File: config.mk
export PLATFORM = asap7
export DESIGN_NAME = mux_n_to_1_reg
export DESIGN_NICKNAME = d
export VERILOG_FILES = /design/src/rtl/mux_n_to_1_reg.sv
export SDC_FILE = /design/constraint.sdc
export NUM_CORES = 1
export LEC_CHECK = 0
export CAP_MARGIN = 30
export CORE_ASPECT_RATIO = 1.4
export CORE_MARGIN = 2
export CORE_UTILIZATION = 68
export CORNER = TC
export DETAILED_ROUTE_END_ITERATION = 16
export DONT_BUFFER_PORTS = 1
export PLACE_DENSITY = 0.88
export SYNTH_ARGS = -nofsm -noshare
export SYNTH_HDL_FRONTEND = slang
export SYNTH_SLANG_ARGS = --single-unit
File: constraint.sdc
# times in ps, capacitances in fF
create_clock -name clk -period 600 [get_ports clk]
set_clock_uncertainty 10 [all_clocks]
set_input_delay 30 -clock clk [delete_from_list [all_inputs] [get_ports clk]]
set_output_delay 30 -clock clk [all_outputs]
set_load 5 [all_outputs]
File: src/rtl/mux_n_to_1_reg.sv
// mux_n_to_1_reg: registered N:1 valid/ready mux with explicit-select or round-robin grant.
// Optional macro MUX_SEL_ERR_EN adds a registered sel_err flag for out-of-range sel in MODE=0.
module mux_n_to_1_reg #(
  parameter int SIZE     = 16,
  parameter int CHANNELS = 4,
  parameter int SEL_W    = $clog2(CHANNELS),
  parameter int MODE     = 0
) (
  input  logic                     clk,
  input  logic                     rst_n,
  input  logic [CHANNELS*SIZE-1:0] in_data,
  input  logic [CHANNELS-1:0]      in_valid,
  output logic [CHANNELS-1:0]      in_ready,
  input  logic [SEL_W-1:0]         sel,
  output logic [SIZE-1:0]          out_data,
  output logic                     out_valid,
  input  logic                     out_ready,
`ifdef MUX_SEL_ERR_EN
  output logic [SEL_W-1:0]         out_chan,
  output logic                     sel_err
`else
  output logic [SEL_W-1:0]         out_chan
`endif
);

  logic [SIZE-1:0]          r_data;
  logic                     r_valid;
  logic [SEL_W-1:0]         r_chan;
  logic [SEL_W-1:0]         r_last;
  logic                     w_load;
  logic                     w_sel_ok;
  logic                     w_sel_hit;
  logic [CHANNELS-1:0]      w_vshift;
  logic                     w_rr_hit;
  logic [SEL_W-1:0]         w_rr_g;
  logic                     w_grant;
  logic [SEL_W-1:0]         w_g;
  logic [CHANNELS*SIZE-1:0] w_dshift;
  logic [SIZE-1:0]          w_data;

  assign w_load    = !r_valid || out_ready;
  assign w_sel_ok  = int'(sel) < CHANNELS;
  assign w_vshift  = in_valid >> sel;
  assign w_sel_hit = w_sel_ok && w_vshift[0];

  // Round-robin search starting just after the last winner; descending loop lets the nearest requester win.
  always_comb begin
    w_rr_hit = 1'b0;
    w_rr_g   = '0;
    for (int k = CHANNELS; k >= 1; k--) begin
      int j;
      j = (int'(r_last) + k) % CHANNELS;
      if (in_valid[j]) begin
        w_rr_hit = 1'b1;
        w_rr_g   = SEL_W'(j);
      end
    end
  end

  assign w_grant  = (MODE == 1) ? w_rr_hit : w_sel_hit;
  assign w_g      = (MODE == 1) ? w_rr_g : sel;
  assign w_dshift = in_data >> (SIZE * int'(w_g));
  assign w_data   = w_dshift[SIZE-1:0];

  // Reset suppresses any accept so a producer never sees a handshake that is then dropped.
  assign in_ready = (rst_n && w_load && w_grant) ? (CHANNELS'(1) << w_g) : '0;

  // Output register stage; pointer only moves on an actual transfer.
  always_ff @(posedge clk) begin
    if (!rst_n) begin
      r_data  <= '0;
      r_valid <= 1'b0;
      r_chan  <= '0;
      r_last  <= SEL_W'(CHANNELS - 1);
    end else if (w_load) begin
      r_valid <= w_grant;
      if (w_grant) begin
        r_data <= w_data;
        r_chan <= w_g;
        if (MODE == 1) r_last <= w_g;
      end
    end
  end

`ifdef MUX_SEL_ERR_EN
  // One-cycle flag whenever an out-of-range select is presented while the stage could load.
  always_ff @(posedge clk) begin
    if (!rst_n) sel_err <= 1'b0;
    else        sel_err <= (MODE == 0) && w_load && !w_sel_ok;
  end
`endif

  assign out_data  = r_data;
  assign out_valid = r_valid;
  assign out_chan  = r_chan;

endmodule

==> results of run 1 <==
==> area by class of cell <==
| class | count | area [um2] | share of cell area, % |
|---|---|---|---|
| multi-input combinational | 130 | 14.3 | 59.1 |
| sequential | 19 | 5.54 | 22.9 |
| inverter | 54 | 2.36 | 9.78 |
| tap | 50 | 1.46 | 6.04 |
| clock buffer | 4 | 0.292 | 1.21 |
| timing repair buffer | 3 | 0.219 | 0.906 |
==> where the power goes <==
group          switching [mW]  total (mW)  leakage (nW)  internal (mW)
clock network          0.0109      0.0177         0.273        0.00681
registers             0.00123      0.0440          4.30         0.0427
logic                  0.0215      0.0376          11.6         0.0161
total                  0.0337      0.0993          16.2         0.0656
==> worst register-to-register path, delay by kind of cell (launching register included) <==
kind | cells | stage delay, ps
flops | 1 | 61
compound gates | 2 | 138
simple gates | 2 | 81
==> Yosys cell counts (all sizes together) <==
master,instances
AND2,2
AND5,4
AO21,2
AO211,1
AO221,17
AOI22,1
AOI221,1
BUF,22
DFFHQN,19
INV,54
NAND2,32
NOR2,19
OA21,2
OA211,49
==> placed cells by master, fill, tap and decap left out, drive strengths merged <==
cell / instances
BUF: 7
OA21: 2
AO221: 17
NOR2: 19
AO211: 1
DFFHQN: 19
AOI22: 1
OA211: 49
AO21: 2
AND2: 2
NAND2: 32
INV: 54
AND5: 4
AOI221: 1
==> worst max-delay path by stage <==
stage                                 from                         to  slack [ps]  cells after the start
detailed placement                  sel[1]   out_data[0]$_SDFFE_PN0P_         273                      4
global placement                    sel[1]   out_data[9]$_SDFFE_PN0P_         284                      4
floorplan           out_valid$_SDFFE_PN0P_  out_data[14]$_SDFFE_PN0P_         364                      6
finish              out_valid$_SDFFE_PN0P_                in_ready[0]         286                      3
CTS                 out_valid$_SDFFE_PN0P_                in_ready[1]         289                      3
global route        out_valid$_SDFFE_PN0P_                in_ready[1]         275                      3
==> metrics by stage <==
stage               area, um2  hold WS, ps
floorplan                24.0         42.9
global placement         23.6         25.4
detailed placement       23.6         25.7
CTS                      24.1         9.21
global route             24.1         6.63
finish                   24.1         9.11
==> what timing repair did <==
action | 4_1_cts | 5_1_grt
endpoints found under the hold margin | 19 | 0
endpoints found under the setup margin | 0 | 0
hold buffers | 3 | 0
==> layer usage <==
layer  share of wire [%]  global-route usage (%)  vias to the layer above
M4                    22                    6.52                       54
M6                     0                       0                        0
M7                     0                       0                        -
M2                    27                    12.7                      926
M3                    39                    11.2                      223
M5                    11                    5.10                        2
M1                     -                       -                      740
==> kinds of logic (layout without fill, tap and decap cells) <==
family                 count (synthesis)  count (layout)  synth area share (%)
buffers and inverters                 76              61                  17.4
AO/OA/AOI/OAI                         73              73                  38.2
flip-flops                            19              19                  23.1
AND/OR/NAND/NOR                       57              57                  21.3
==> registers in the layout, summed over array words and instances (netlist names) <==
| register | count |
|---|---|
| out_data | 16 |
| out_valid | 1 |
| out_chan | 2 |
==> impl_metrics.env, run 1 <==
export IMPL_drive_gt1_share_pct=29.5
export IMPL_placed_cells=253
export IMPL_hold_viol_final=0
export IMPL_ant_nets=0
export IMPL_cts_clk_slew_worst_paths_ps=31
export IMPL_cp_arrival_ps=274
export IMPL_clk_latency_ps=45
export IMPL_syn_nets=298
export IMPL_critPathKind="flip-flop to primary output"
export IMPL_r2r_end="out_data[0]$_SDFFE_PN0P_"
export IMPL_initial_utilization_pct=71.6
export IMPL_required_ps=560
export IMPL_p_per_area_mw_per_mm2=4110
export IMPL_yosysTopAreaCellShare_pct=23.8
export IMPL_synth_seq_cells=19
export IMPL_dp_slack_ps=273
export IMPL_cpMostUsedCell="NOR2x1"
export IMPL_postSynthAreaPerCell_um2=0.107
export IMPL_power_leakage_nw=16.2
export IMPL_synth_area_um2=24.0
export IMPL_ys_seq_area_share_pct=23.1
export IMPL_dr_pass1_iters=4
export IMPL_drt_m2_wl_um=165
export IMPL_die_h_um=11.0
export IMPL_io_pins=96
export IMPL_port_buffers=0
export IMPL_min_from="out_ready"
export IMPL_wl_m3_um=240
export IMPL_row_count=25
export IMPL_finalWirelength_um=611
export IMPL_slowest_stage="AND5x1"
export IMPL_rr_worst_depth=4
export IMPL_grt_pass1_vias=1737
export IMPL_cts_buffers_inserted=3
export IMPL_cts_setup_buffers=0
export IMPL_synth_area_leader_cell="OA211x2"
export IMPL_drc_errors=0
export IMPL_wl_m4_um=137
export IMPL_yosysUniqueCellTypes=16
export IMPL_cpPeakStageDelay_ps=73
export IMPL_r2r_start="out_valid$_SDFFE_PN0P_"
export IMPL_ir_drop_mv=2.35
export IMPL_hold_path_depth=3
export IMPL_hpwlAfterDp_um=505
export IMPL_grt_usage_pct=7.07
export IMPL_gp_congestion=0.565
export IMPL_viasPerCell=7.48
export IMPL_hold_class="input pin to flip-flop"
export IMPL_maxSlewHeadroom_pct=58.5
export IMPL_grt_max_degree=71
export IMPL_syn_instance_count=225
export IMPL_worstHoldEndpoint="out_valid$_SDFFE_PN0P_"
export IMPL_cp_cell_sequence="NOR2x1, NOR2x1, AND5x1"
export IMPL_nets=284
export IMPL_tritoncts="built"
export IMPL_post_route_period_util_pct=52.4
export IMPL_setup_viol=0
export IMPL_worst_slew_pin_slew_ps=133
export IMPL_h_tree_depth=1
export IMPL_rrSetupSlack_ps=298
export IMPL_die_area_um2=99.5
export IMPL_critical_path_max_fanout=21
export IMPL_num_vias=1945
export IMPL_final_max_slew_viol_count=0
export IMPL_core_area_um2=33.5
export IMPL_drt_iter0_drc=108
export IMPL_grt_first_pass_wirelength_um=893
export IMPL_endpoint_kind="primary output"
export IMPL_fin_cells=260
export IMPL_antenna_cells=0
export IMPL_cp_num_buf_inv=0
export IMPL_cts_root_buf="BUFx2"
export IMPL_power_uw=99.3
export IMPL_num_fill_cells=177
export IMPL_clkSinkCount=19
export IMPL_wl_per_cell_um=2.35
export IMPL_ctsResizeCount=0
export IMPL_start_kind="flip-flop"
export IMPL_fin_tns_setup_ps=0
export IMPL_post_route_worst_setup_slack_ps=286
export IMPL_fin_util_pct=72.0
export IMPL_fmax_mhz=3180
export IMPL_critPathTopFamily="simple AND/OR/NAND/NOR gates"
export IMPL_rsz0062_at_grt="no"
export IMPL_grt_overflow=0
export IMPL_status="completed"
export IMPL_synth_area_leaders="OA211x2 24%, DFFHQNx1 23%, NAND2x1 12%, AO221x1 10%, INVx1 9.8%"
export IMPL_die_w_um=9.02
export IMPL_ys_warn_count=1
export IMPL_clock_path_buffers=2
export IMPL_drv_cap=0
export IMPL_period_needed_ps=314
export IMPL_syn2layout_area_growth_pct=0.606
Power figures use the tool's default switching activity.
==> inputs of run 2 (changes only) <==
--- a/config.mk
+++ b/config.mk
@@ -5,14 +5,15 @@
 export SDC_FILE = /design/constraint.sdc
 export NUM_CORES = 1
 export LEC_CHECK = 0
+export ABC_AREA = 1
 export CAP_MARGIN = 30
 export CORE_ASPECT_RATIO = 1.4
 export CORE_MARGIN = 2
-export CORE_UTILIZATION = 68
+export CORE_UTILIZATION = 63
 export CORNER = TC
 export DETAILED_ROUTE_END_ITERATION = 16
 export DONT_BUFFER_PORTS = 1
-export PLACE_DENSITY = 0.88
+export PLACE_DENSITY = 0.82
 export SYNTH_ARGS = -nofsm -noshare
 export SYNTH_HDL_FRONTEND = slang
 export SYNTH_SLANG_ARGS = --single-unit
==> constraint.sdc (replaced) <==
# times in ps, capacitances in fF
create_clock -name clk -period 330 [get_ports clk]
set_clock_uncertainty 10 [all_clocks]
set_input_delay 16.5 -clock clk [delete_from_list [all_inputs] [get_ports clk]]
set_output_delay 16.5 -clock clk [all_outputs]
set_load 5 [all_outputs]
==> impl_metrics.env, run 2 <==
export IMPL_ys_async_sr_fraction_pct=0
export IMPL_ys_warn_count=1
export IMPL_cpPeakStageDelay_ps=59
export IMPL_postSynthAreaPerCell_um2=0.117
export IMPL_slowest_stage="DFFHQNx1"
export IMPL_required_ps=304
export IMPL_hpwlAfterDp_um=499
export IMPL_start_kind="flip-flop"
export IMPL_finalWirelength_um=592
export IMPL_hold_class="input pin to flip-flop"
export IMPL_dr_pass1_iters=4
export IMPL_synth_area_um2=27.7
export IMPL_setup_viol=0
export IMPL_port_buffers=0
export IMPL_ant_nets=0
export IMPL_fin_tns_setup_ps=0
export IMPL_wl_per_cell_um=1.95
export IMPL_hold_viol_final=0
export IMPL_die_h_um=11.9
export IMPL_yosysMostFrequentCell="AND2x2"
export IMPL_critPathKind="flip-flop to primary output"
export IMPL_drv_cap=0
export IMPL_grt_max_degree=39
export IMPL_worst_slew_pin_slew_ps=124
export IMPL_placed_cells=280
export IMPL_core_area_um2=41.6
export IMPL_most_common_layout_cells="72 x AND2x2, 52 x OAI21x1, 23 x BUFx2"
export IMPL_io_pins=96
export IMPL_endpoint_kind="primary output"
export IMPL_final_max_slew_viol_count=0
export IMPL_die_w_um=9.61
export IMPL_cp_num_buf_inv=0
export IMPL_grt_usage_pct=6.31
export IMPL_syn_nets=311
export IMPL_multi_input_area_um2=19.5
export IMPL_period_needed_ps=250
export IMPL_cts_clk_slew_worst_paths_ps=34
export IMPL_rrSetupSlack_ps=95
export IMPL_synth_ff_type="DFFHQNx1"
export IMPL_gp_congestion=0.526
export IMPL_p_per_area_mw_per_mm2=7600
export IMPL_fin_cells=304
export IMPL_critical_path_max_fanout=4
export IMPL_row_count=28
export IMPL_synthTopCellsByCount="72 x AND2x2, 52 x OAI21x1, 20 x INVx1, 19 x DFFHQNx1"
export IMPL_cts_buffers_inserted=3
export IMPL_synth_seq_cells=19
export IMPL_final_seq_area_um2=5.54
export IMPL_drt_iter0_drc=27
export IMPL_rsz0062_at_grt="no"
export IMPL_num_fill_cells=238
export IMPL_clkSinkCount=19
export IMPL_clk_latency_ps=47
export IMPL_viasPerCell=6.02
export IMPL_nets=322
export IMPL_grt_pass1_vias=1785
export IMPL_post_route_period_util_pct=75.7
export IMPL_yosysTopAreaCellShare_pct=22.7
export IMPL_final_common_cell="AND2x2"
export IMPL_power_uw=227
export IMPL_antenna_cells=0
export IMPL_grt_first_pass_wirelength_um=913
export IMPL_ys_seq_area_share_pct=20.0
export IMPL_rr_worst_depth=7
export IMPL_maxSlewHeadroom_pct=61.1
export IMPL_syn_instance_count=238
export IMPL_cts_root_buf="BUFx2"
export IMPL_syn2layout_area_growth_pct=7.68
export IMPL_post_route_worst_setup_slack_ps=80.1
export IMPL_h_tree_depth=1
export IMPL_ir_drop_mv=3.69
export IMPL_power_leakage_nw=23.6
export IMPL_synth_area_leader_cell="AND2x2"
export IMPL_yosysUniqueCellTypes=18
export IMPL_num_vias=1830
export IMPL_synth_area_leaders="AND2x2 23%, OAI21x1 22%, DFFHQNx1 20%, NOR2x2 9.5%, AND2x4 5.8%"
export IMPL_drc_errors=0
export IMPL_hold_path_depth=5
export IMPL_fmax_mhz=4000
export IMPL_grt_overflow=0
export IMPL_clock_path_buffers=2
export IMPL_cp_cell_sequence="OR2x2, AND2x2, OAI21x1, NOR3x1"
export IMPL_path_depth=4
export IMPL_tritoncts="built"
export IMPL_initial_utilization_pct=66.6
export IMPL_cp_arrival_ps=223
export IMPL_largest_reg_flops=16
export IMPL_dp_slack_ps=111
export IMPL_status="completed"
export IMPL_critPathTopFamily="simple AND/OR/NAND/NOR gates"
export IMPL_drive_gt1_share_pct=53.2
export IMPL_die_area_um2=114
-- run 2: area by class of cell --
type / count / area share (%)
repair buffers: 22 / 5.66
well taps: 56 / 5.47
flip-flops and latches: 19 / 18.6
multi-input cells: 181 / 65.4
inverters: 22 / 3.47
clock buffers: 4 / 1.42
-- run 2: cell families after synthesis --
logic type	Yosys count	synth area share, %
flip-flops	19	20.0
AND/OR/NAND/NOR	126	47.3
AO/OA/AOI/OAI	55	23.1
buffers and inverters	38	9.57
-- run 2: what timing repair did --
item                                   4_1_cts  5_1_grt
setup buffers                                0        0
endpoints found under the hold margin       19        5
hold buffers                                13        7
resized for setup                            0        0
-- run 2: metrics by stage --
stage	util (%)	instance area (um2)	hold WS, ps
after global routing	71.7	29.9	0.0868
final	71.7	29.9	0.484
after detailed placement	67.2	28.0	13.5
after floorplan	-	27.7	24.1
after global placement	67.2	28.0	13.4
after CTS	70.5	29.3	0.196
-- run 2: worst register-to-register path, stage delays in order, from the launching register on --
cell	delay (ps)
DFFHQNx1	58
OR2x2	32
OAI21x1	11
BUFx6f	41
OAI21x1	18
BUFx2	28
NOR2x2	10
BUFx2	18
-- run 2: metal layers --
metal	track usage (%)	wire length (um)
M2	12.3	195
M3	10.1	222
M4	4.05	84
M5	5.16	90
M6	0	0
M7	0	0
-- run 2: path summary, 6_finish.rpt --
check                       startpoint                         to
max             out_valid$_SDFFE_PN0P_                in_ready[2]
min                        in_data[54]   out_data[6]$_SDFFE_PN0P_
max reg2reg     out_valid$_SDFFE_PN0P_   out_chan[0]$_SDFFE_PN0P_
min reg2reg  out_data[11]$_SDFFE_PN0P_  out_data[11]$_SDFFE_PN0P_
-- run 2: power by group --
part	switching, mW	internal, mW	total, mW
registers	0.00438	0.0778	0.0821
clock network	0.0218	0.0221	0.0439
logic	0.0577	0.0433	0.101
total	0.0839	0.143	0.227
